**config.mk**
```make
export PLATFORM = ihp-sg13g2
export DESIGN_NAME = adc_capture_buffer
export DESIGN_NICKNAME = d
export VERILOG_FILES = /design/src/rtl/adc_uart_pkg.sv /design/src/rtl/sample_ram.sv /design/src/rtl/adc_capture_buffer.sv
export SDC_FILE = /design/constraint.sdc
export NUM_CORES = 2
export LEC_CHECK = 0
export ABC_AREA = 1
export BUFFER_PORTS_ARGS = -buffer_cell sg13g2_buf_4
export CORE_AREA = 25 25 793 796
export CTS_BUF_LIST = sg13g2_buf_8
export CTS_CLUSTER_SIZE = 8
export DETAILED_ROUTE_END_ITERATION = 16
export DIE_AREA = 0 0 818 821
export PLACE_DENSITY = 0.71
export SYNTH_ARGS = -nofsm -noshare
export SYNTH_HDL_FRONTEND = slang
export SYNTH_SLANG_ARGS = --single-unit
```
**constraint.sdc**
```tcl
create_clock -name clk -period 2 [get_ports clk]
set_input_delay 0.4 -clock clk [delete_from_list [all_inputs] [get_ports clk]]
set_output_delay 0.4 -clock clk [all_outputs]
set_load 0.02 [all_outputs]
```
**src/rtl/adc_uart_pkg.sv**
```systemverilog
// ---------------------------------------------------------------------------
// adc_uart_pkg
// Shared definitions for the ADC capture / UART packet path:
//   - state_e        : capture and drain state encoding
//   - HEADER_DEFAULT : first byte of every packet
//   - PKT_*          : packet byte-order constants (header, count, samples)
//   - is_drain()     : true for the states that present a byte to the UART
//   - pkt_len()      : total packet length in bytes for a given sample count
// ---------------------------------------------------------------------------
package adc_uart_pkg;

   typedef enum logic [2:0] {
      IDLE    = 3'd0,
      CAPTURE = 3'd1,
      HDR     = 3'd2,
      CNT_HI  = 3'd3,
      CNT_LO  = 3'd4,
      SMP_HI  = 3'd5,
      SMP_LO  = 3'd6,
      DONE    = 3'd7
   } state_e;

   localparam logic [7:0] HEADER_DEFAULT = 8'hA5;

   // Packet layout: one header byte, count MSB then LSB, then each sample
   // MSB first, LSB second.
   localparam int unsigned PKT_HDR_BYTES = 32'd1;
   localparam int unsigned PKT_CNT_BYTES = 32'd2;
   localparam int unsigned PKT_SMP_BYTES = 32'd2;

   function automatic logic is_drain(input state_e s);
      return (s inside {HDR, CNT_HI, CNT_LO, SMP_HI, SMP_LO});
   endfunction

   function automatic int unsigned pkt_len(input int unsigned n_smp);
      return PKT_HDR_BYTES + PKT_CNT_BYTES + (PKT_SMP_BYTES * n_smp);
   endfunction

endpackage

```
**src/rtl/sample_ram.sv**
```systemverilog
// ---------------------------------------------------------------------------
// sample_ram
// Single-clock simple dual-port RAM, DEPTH x DATA_W, registered read
// (read data appears one cycle after the address). Read-during-write to the
// same address returns the old contents.
//   clk   : clock
//   we    : write enable
//   waddr : write address
//   wdata : write data
//   raddr : read address
//   rdata : read data, one cycle after raddr
// ---------------------------------------------------------------------------
module sample_ram #(
   parameter int DATA_W = 12,
   parameter int DEPTH  = 256,
   parameter int ADDR_W = 8
) (
   input  logic              clk,
   input  logic              we,
   input  logic [ADDR_W-1:0] waddr,
   input  logic [DATA_W-1:0] wdata,
   input  logic [ADDR_W-1:0] raddr,
   output logic [DATA_W-1:0] rdata
);

   logic [DATA_W-1:0] mem_r [DEPTH];

   // Write port
   always_ff @(posedge clk) begin
      if (we) begin
         mem_r[waddr] <= wdata;
      end
   end

   // Registered read port
   always_ff @(posedge clk) begin
      rdata <= mem_r[raddr];
   end

endmodule

```
**src/rtl/adc_capture_buffer.sv**
```systemverilog
// ---------------------------------------------------------------------------
// adc_capture_buffer
// Stores ADC samples while acquire is high, then streams a packet
// {HEADER, count[15:8], count[7:0], {smp[hi], smp[lo]} x count} to a UART
// transmitter over a valid/ready handshake.
//   clk            : system clock
//   rst            : synchronous active-high reset
//   acquire        : capture window (level)
//   sample_valid   : sample_data strobe
//   sample_data    : ADC sample, SAMPLE_W bits
//   tx_data        : byte to the transmitter
//   tx_valid       : tx_data valid
//   tx_ready       : transmitter accepts when tx_valid is also high
//   busy           : high in every state except IDLE
//   missed_trigger : one-cycle pulse for an ignored acquire rising edge
// ---------------------------------------------------------------------------
module adc_capture_buffer
   import adc_uart_pkg::*;
#(
   parameter int         SAMPLE_W = 12,
   parameter int         DEPTH    = 256,
   parameter int         ADDR_W   = 8,
   parameter logic [7:0] HEADER   = HEADER_DEFAULT
) (
   input  logic                clk,
   input  logic                rst,
   input  logic                acquire,
   input  logic                sample_valid,
   input  logic [SAMPLE_W-1:0] sample_data,
   output logic [7:0]          tx_data,
   output logic                tx_valid,
   input  logic                tx_ready,
   output logic                busy,
   output logic                missed_trigger
);

   localparam logic [ADDR_W-1:0] WR_ZERO  = {ADDR_W{1'b0}};
   localparam logic [ADDR_W-1:0] WR_ONE   = {{(ADDR_W-1){1'b0}}, 1'b1};
   localparam logic [ADDR_W:0]   CNT_ZERO = {(ADDR_W+1){1'b0}};
   localparam logic [ADDR_W:0]   CNT_ONE  = {{ADDR_W{1'b0}}, 1'b1};
   localparam logic [ADDR_W:0]   CNT_LAST = (ADDR_W+1)'(DEPTH - 1);

   state_e              state_r;
   state_e              state_nxt_s;
   logic                acquire_q_r;
   logic                rise_s;
   logic                start_s;
   logic                capture_wr_s;
   logic                accept_s;
   logic                smp_load_s;
   logic [ADDR_W-1:0]   wr_ptr_r;
   logic [ADDR_W:0]     rd_ptr_r;
   logic [ADDR_W:0]     count_r;
   logic [SAMPLE_W-1:0] sample_r;
   logic                ram_we_s;
   logic [ADDR_W-1:0]   ram_waddr_s;
   logic [SAMPLE_W-1:0] ram_rdata_s;
   logic [7:0]          tx_data_nxt_s;
   logic                tx_valid_nxt_s;
   logic                busy_nxt_s;
   logic [7:0]          tx_data_r;
   logic                tx_valid_r;
   logic                busy_r;
   logic                missed_r;

   // Upper byte of a sample, zero-extended to 16 bits first.
   function automatic logic [7:0] smp_hi(input logic [SAMPLE_W-1:0] s);
      return 8'(s >> 8);
   endfunction

   assign rise_s       = acquire & ~acquire_q_r;
   assign start_s      = (state_r == IDLE) & rise_s;
   assign capture_wr_s = (state_r == CAPTURE) & acquire & sample_valid;
   assign accept_s     = tx_valid_r & tx_ready;
   assign ram_we_s     = capture_wr_s | (start_s & sample_valid);
   assign ram_waddr_s  = (state_r == CAPTURE) ? wr_ptr_r : WR_ZERO;

   // rd_ptr already points at the following sample once SMP_HI is entered, so
   // the RAM has read it by the time SMP_LO is accepted; sample_r latches the
   // RAM output on every entry into SMP_HI and holds it through any stall.
   assign smp_load_s   = (state_nxt_s == SMP_HI) & (state_r != SMP_HI);

   sample_ram #(
      .DATA_W (SAMPLE_W),
      .DEPTH  (DEPTH),
      .ADDR_W (ADDR_W)
   ) u_ram (
      .clk   (clk),
      .we    (ram_we_s),
      .waddr (ram_waddr_s),
      .wdata (sample_data),
      .raddr (rd_ptr_r[ADDR_W-1:0]),
      .rdata (ram_rdata_s)
   );

   // State register
   always_ff @(posedge clk) begin
      if (rst) begin
         state_r <= IDLE;
      end else begin
         state_r <= state_nxt_s;
      end
   end

   // Next-state logic
   always_comb begin
      state_nxt_s = state_r;
      case (state_r)
         IDLE: begin
            if (rise_s) state_nxt_s = CAPTURE;
            else        state_nxt_s = IDLE;
         end
         CAPTURE: begin
            if (!acquire)                                  state_nxt_s = HDR;
            else if (capture_wr_s && (count_r == CNT_LAST)) state_nxt_s = HDR;
            else                                           state_nxt_s = CAPTURE;
         end
         HDR: begin
            if (accept_s) state_nxt_s = CNT_HI;
            else          state_nxt_s = HDR;
         end
         CNT_HI: begin
            if (accept_s) state_nxt_s = CNT_LO;
            else          state_nxt_s = CNT_HI;
         end
         CNT_LO: begin
            if (!accept_s)               state_nxt_s = CNT_LO;
            else if (count_r == CNT_ZERO) state_nxt_s = DONE;
            else                         state_nxt_s = SMP_HI;
         end
         SMP_HI: begin
            if (accept_s) state_nxt_s = SMP_LO;
            else          state_nxt_s = SMP_HI;
         end
         SMP_LO: begin
            if (!accept_s)              state_nxt_s = SMP_LO;
            else if (rd_ptr_r == count_r) state_nxt_s = DONE;
            else                        state_nxt_s = SMP_HI;
         end
         DONE:    state_nxt_s = IDLE;
         default: state_nxt_s = IDLE;
      endcase
   end

   // Output decode from the next state so the registered outputs line up
   // with the state they describe.
   always_comb begin
      tx_valid_nxt_s = is_drain(state_nxt_s);
      busy_nxt_s     = (state_nxt_s != IDLE);
      tx_data_nxt_s  = 8'h00;
      case (state_nxt_s)
         HDR:    tx_data_nxt_s = HEADER;
         CNT_HI: tx_data_nxt_s = 8'(count_r >> 8);
         CNT_LO: tx_data_nxt_s = count_r[7:0];
         SMP_HI: begin
            if (state_r == SMP_HI) tx_data_nxt_s = smp_hi(sample_r);
            else                   tx_data_nxt_s = smp_hi(ram_rdata_s);
         end
         SMP_LO:  tx_data_nxt_s = sample_r[7:0];
         default: tx_data_nxt_s = 8'h00;
      endcase
   end

   // Output registers
   always_ff @(posedge clk) begin
      if (rst) begin
         tx_data_r  <= 8'h00;
         tx_valid_r <= 1'b0;
         busy_r     <= 1'b0;
         missed_r   <= 1'b0;
      end else begin
         tx_data_r  <= tx_data_nxt_s;
         tx_valid_r <= tx_valid_nxt_s;
         busy_r     <= busy_nxt_s;
         missed_r   <= rise_s & (state_r != IDLE);
      end
   end

   // Edge detector, write/read pointers, sample count and held sample
   always_ff @(posedge clk) begin
      if (rst) begin
         acquire_q_r <= 1'b0;
         wr_ptr_r    <= WR_ZERO;
         rd_ptr_r    <= CNT_ZERO;
         count_r     <= CNT_ZERO;
         sample_r    <= {SAMPLE_W{1'b0}};
      end else begin
         acquire_q_r <= acquire;
         if (start_s) begin
            // A sample coincident with the opening edge lands at address 0.
            wr_ptr_r <= sample_valid ? WR_ONE : WR_ZERO;
            count_r  <= sample_valid ? CNT_ONE : CNT_ZERO;
            rd_ptr_r <= CNT_ZERO;
         end else if (capture_wr_s) begin
            wr_ptr_r <= wr_ptr_r + WR_ONE;
            count_r  <= count_r + CNT_ONE;
         end else if (smp_load_s) begin
            sample_r <= ram_rdata_s;
            rd_ptr_r <= rd_ptr_r + CNT_ONE;
         end else begin
            wr_ptr_r <= wr_ptr_r;
         end
      end
   end

   assign tx_data        = tx_data_r;
   assign tx_valid       = tx_valid_r;
   assign busy           = busy_r;
   assign missed_trigger = missed_r;

endmodule

```
Word-level counts from Yosys, hierarchy flattened. Memory sizes are Yosys's and may differ from the RTL's. A register that Yosys moved wholly into a read port is not among the register bits. Index checks and enable logic that the tools add are counted.

Register bits: 53. Memory bits (writable): 3072. Input bits: 17. Output and inout port bits: 11. Logic and storage cells: 73. Memories kept: 1.

Memory list: u_ram.mem_r (words 256, bits a word 12, rd ports 1, clocked after Yosys merged registers in 1, wr ports 1, line sample_ram.sv:26) `logic [DATA_W-1:0] mem_r [DEPTH];`.

$add $sub $neg: 3. Equal/unequal tests: 15. Muxes and demuxes: 22. Bitwise operators: 12. Reduce and logical (&&, ||, !) cells: 10.

Operators by type and width (number): $pmux W8 S5 (1); $mux W8 (3); $pmux W3 S8 (1); $eq A3 B3 Y1 const B (7); $add A9 B1 Y9 const B (2); $mux W9 (2); $mux W2 (7); $eq A3 B2 Y1 const B (4); $eq A9 B8 Y1 const B (1); $eq A9 B9 Y1 (1); $logic_not A9 Y1 (1); $add A8 B1 Y8 const B (1); $and A1 B1 Y1 (8); $mux W1 (6); $reduce_bool A3 Y1 (2); $reduce_bool A5 Y1 (1); $mux W4 (1); $eq A3 B1 Y1 const B (1); $logic_not A3 Y1 (1); $mux W3 (1); $ne A3 B3 Y1 const B (1); $not A1 Y1 (3); $reduce_and A3 Y1 (1); $reduce_and A2 Y1 (1); other kinds (4) (4).

Longest topological paths before layout.
Depth in word-level cells: 10. Mapped depth: 19. Depth with buffers taken out: 13.

By module. From an unflattened synthesis, not the netlist that was laid out.

Cells, all modules: 18438. Area total of the unflattened synthesis: 298490.4 µm².

Modules (own cells, without submodules): sample_ram (instances 1, cells each 18058, area each 293145.4 µm², sequential area each 151081.5 µm²); adc_capture_buffer (instances 1, cells each 380, area each 5345.1 µm², sequential area each 2596.4 µm²).

Worst setup path before layout. No wires, ideal clock.

Path type: input-to-reg. Start point: input port acquire. End point: memory u_ram.mem_r[185][10]. Setup time: 0.126 ns. Arrival time: 1.517 ns. Required time: 1.874 ns. Setup slack: 0.357 ns. Cell stages on the path: 14. Buffers on the path: 4. Cells stage by stage: inv_1 nor3_2 inv_2 nor2_2 nor2_2 nor4_2 and2_1 buf_8 buf_16 nand2_2 buf_8 buf_16 nand2_1 o21ai_1.

Word-level cells in the longest chain between the ends: 6. Elaborated cells on any way between the ends: 8. Those cells by class: 2 x mux; 6 x bitwise.

RTL lines: from (decl) (line adc_capture_buffer.sv:27) `input logic acquire,`; $and A1 B1 Y1 (line adc_capture_buffer.sv:71) `assign rise_s = acquire & ~acquire_q_r;`; $and A1 B1 Y1 (line adc_capture_buffer.sv:72) `assign start_s = (state_r == IDLE) & rise_s;`; $and A1 B1 Y1 (line adc_capture_buffer.sv:75) `assign ram_we_s = capture_wr_s | (start_s & sample_valid);`; $or A1 B1 Y1 * (line adc_capture_buffer.sv:75); $mux W1 * (line sample_ram.sv:30) `if (we) begin`; $mux W1 (not written as such) * (line sample_ram.sv:31) `mem_r[waddr] <= wdata;`; to (decl) (line sample_ram.sv:26).

Mark *: on every way between the ends. The rest lies on a longest branch, timed or not.

==> results by group <==
Status
  • Status: complete, but fails checks
  • Failing checks: fanout limit, setup timing

Clock network
  • Root buf cell: buf_8
  • Clock slew at reported path FFs: about 0.040 ns
  • CTS tree: built
  • H-tree levels: 6
  • Num CTS Buffers: roughly 460
  • Worst-skew pair later-pin latency: between 0.6 and 0.7 ns
  • Clock Tree Buf Depth: 4
  • Clock sink count: between 3000 and 4000

Placement
  • Placed Cells: 22560
  • DP Area: ~330000 µm²
  • Post-placement setup slack: -0.7336 ns
  • PortBufs: 27
  • Detailed Place HPWL: 536200 µm
  • RD Place Congestion: about 0.51

STA
  • Final worst slack: -0.3988 ns
  • Worst Clk Skew: 0.02658 ns
  • Worst-margin pin slew: ~0.6 ns
  • Max Freq: 416.9 MHz
  • Hold Vio Cnt, Final: 0
  • Max-fanout violation count: 5
  • Hold slack: ~0.17 ns
  • Slew headroom: 0.7634
  • RSZ-0062 raised after global routing: yes
  • Setup-failing EPs final: 12
  • Tcrit/Tclk final: 1.199
  • Pins Over Slew Limit: 0
  • Final min period: approximately 2.4 ns

Global route
  • Metal4 Use GR: 0.005807
  • Global-route wire length before repair: a little over 1000000 µm
  • Initial antenna violation count: 6
  • Largest net degree at the start of global routing: 17
  • Grt ovf: 0
  • Grt Metal2 use: 0.2965
  • Vias in the first global route: around 130k
  • Metal3 usage: 0.2147
  • GR peak layer: Metal2
  • Total Routing Usage GR: 0.1277

Critical path
  • R2R Path End: u_ram.rdata[4]
  • CP startpoint: rd_ptr_r[1]
  • Worst path required time: ~2.5 ns
  • Worst R2R Setup Slack: -0.40 ns
  • Critical-path maximum fanout: 4
  • Critical path type: reg2reg
  • Startpoint Class: flop
  • Crit. End Element: flop
  • Crit path DAT: 2.90 ns
  • Worst reg-to-reg path cell count: 17
  • Reg2Reg Launch Point: rd_ptr_r[1]

Power and ir drop
  • Pwr per Cell Area: 363.1 nW/µm²
  • P_leak: between 15000 and 20000 nW
  • Worst vdd ir: about 24 mV

Logic synthesis
  • Post-Syn Instances: 17770
  • Sequential share of the synthesized area: 0.5446
  • Dominant cell type by area after synthesis: dfrbpq_1
  • Yosys reg bits: approximately 3100
  • Post-synth top area share: 0.5446
  • Total number of yosys warnings: 1
  • Post-Syn Area: 282200 µm²
  • Syn avg cell area: roughly 16 µm²
  • Ys flop type: dfrbpq_1
  • Largest cells by area after synthesis: dfrbpq_1 54%, nand2_1 12%, o21ai_1 10%
  • Yosys cell types: 34

Finish
  • Fin util: 0.5824
  • Filler cells: 31320
  • Share of layout cells above drive strength 1: 0.1282
  • Synthesis-to-layout area growth: 21.55%
  • Final nets: between 20000 and 25000
  • Finished Cell Area: 343000 µm²
  • Non-Filler Instances: between 20000 and 25000

Detailed routing
  • Drt drc: 0
  • Starting DRT DRC Count: roughly 9500
  • Total iterations of the first detailed-routing run: 5
  • Metal2 WL: between 300000 and 400000 µm
  • Post-Route WL: about 700000 µm
  • Final ANT Viol Nets: 0
  • Vias/cell: 5.902
  • Metal3 wire len: between 300000 and 400000 µm
  • Routed vias: ~140k
  • Mean routed wirelength per cell: about 30 µm
  • WL Metal4: around 39000 µm

Flow run
  • Maxcap violations: 0

Die
  • Tap cells: 0
  • Die H: between 800 and 900 µm
  • Initial Utilization: 0.4791
  • Row cnt: roughly 200
  • Die Span X: 818 µm
  • Core area: between 500000 and 600000 µm²
  • Die area: about 670000 µm²
  • Num ports: 28

Min path
  • Hold_sp: rst
  • Worst hold path type: in2reg
  • Hold depth: 3
  • Hold Path End: wr_ptr_r[0]
layer usage:
layer	up-vias	share of wire
Metal2	63500	0.48
Metal1	68540	-
Metal4	143	0.056
Metal5	-	0.0029
Metal3	4638	0.46
synth_stat cells (15+ instances only):
master / number
nand3_1: 1901
and2_1: 15
nand2_2: 111
buf_8: 128
dfrbpq_1: 3137
nand3b_1: 17
nor3_1: 64
buf_2: 395
a22oi_1: 20
buf_1: 802
buf_16: 85
o21ai_1: 3171
inv_1: 474
nor2_1: 361
nand2b_1: 1000
nand2_1: 4550
buf_4: 445
a21oi_1: 908
nor2b_1: 148
layout make-up:
class	count	area, µm²	area share
multi-input combinational	12300	103400	0.3014
timing repair buffer	3604	48250	0.1407
clock buffer	517	12190	0.03555
clock inverter	3	23.59	0.00006877
antenna	4	21.77	0.00006348
tie	3137	22770	0.06638
inverter	482	2673	0.007792
sequential	3137	153700	0.4481
registers in the layout (all words and copies together) (netlist names):
signal and count:
busy 1, wr_ptr_r 8, missed_trigger 1, state_r 3
tx_valid 1, acquire_q_r 1, rd_ptr_r 9, u_ram.mem_r 3072
count_r 9, tx_data 8, sample_r 12, u_ram.rdata 12
cells by family (layout without fill, tap and decap cells):
kind of cell	after synthesis	count (layout)	synth area share
buffers and inverters	2337	4606	0.08998
and+or+nand+nor	8185	8185	0.2327
muxes	3	3	0.0001929
xor gates and xnor gates	10	10	0.0005144
DFF	3137	3137	0.5446
AOI/OAI and AO/OA	4100	4100	0.1320
other	1	3141	0.00002572
worst max path at each step:
stage	endpoint	slack (ns)	cells past startpoint
3_5_place_dp	u_ram.rdata[4]	-0.73	18
2_1_floorplan	u_ram.mem_r[185][10]	0.36	14
6_report	u_ram.rdata[4]	-0.40	17
3_3_place_gp	u_ram.rdata[4]	-0.69	17
4_1_cts	u_ram.rdata[4]	-0.39	16
5_1_grt	u_ram.rdata[4]	-0.44	17
power by group:
| part | total, mW | switching, mW | internal, mW |
|---|---|---|---|
| clock network | 35.5 | 16.5 | 19.0 |
| registers | 85.3 | 0.119 | 85.2 |
| logic | 3.76 | 2.71 | 1.05 |
| total | 125 | 19.3 | 105 |
placed cells by master (no fill, tap or decap), types with 5 or more instances in the layout:
cell type and count:
a21oi_2 18, nand2_1 4522, dlygate4sd3_1 13, xnor2_1 6, nand2b_1 1000, a22oi_1 20, buf_2 597, dfrbpq_2 5
nand2_2 139, nor2_1 349, nand3b_1 17, nor2b_1 146, nor3_2 5, nand3_1 1901, o21ai_1 3171, a21oi_1 891
buf_8 1080, nor2_2 17, inv_4 5, inv_2 9, and2_1 12, tiehi 3137, dfrbpq_1 3132, nor3_1 61
inv_1 470, buf_4 966, buf_16 123, buf_1 1342
metrics by stage:
stage | setup TNS (ns) | total power [mW]
global route | -4.387 | 126.9
floorplan | 0 | 88.00
CTS | -3.251 | 124.2
detailed placement | -158.30 | 89.82
global placement | -123.05 | 89.79
finish | -2.796 | 124.5
critical path: stages (launching register included):
cell and delay, ns:
dfrbpq_2 0.23, buf_8 0.09, nand2_2 0.07, inv_4 0.06, buf_16 0.09, buf_16 0.08
buf_16 0.08, buf_16 0.07, buf_8 0.07, a21oi_2 0.06, nand3_1 0.15, nand3_1 0.14
nand3_1 0.27, nand3_1 0.09, nand3_1 0.20, nand3_1 0.25, buf_4 0.19, nand2_2 0.05
what timing repair did:
action / CTS / global route
setup buffers: 59 / 40
hold buffers: 13 / 0
endpoints found under the setup margin: 267 / 1123
gates resized for setup: 252 / 205
endpoints found under the hold margin: 13 / 0
pin swaps: 86 / 115
(Power assumes the default switching activity.)
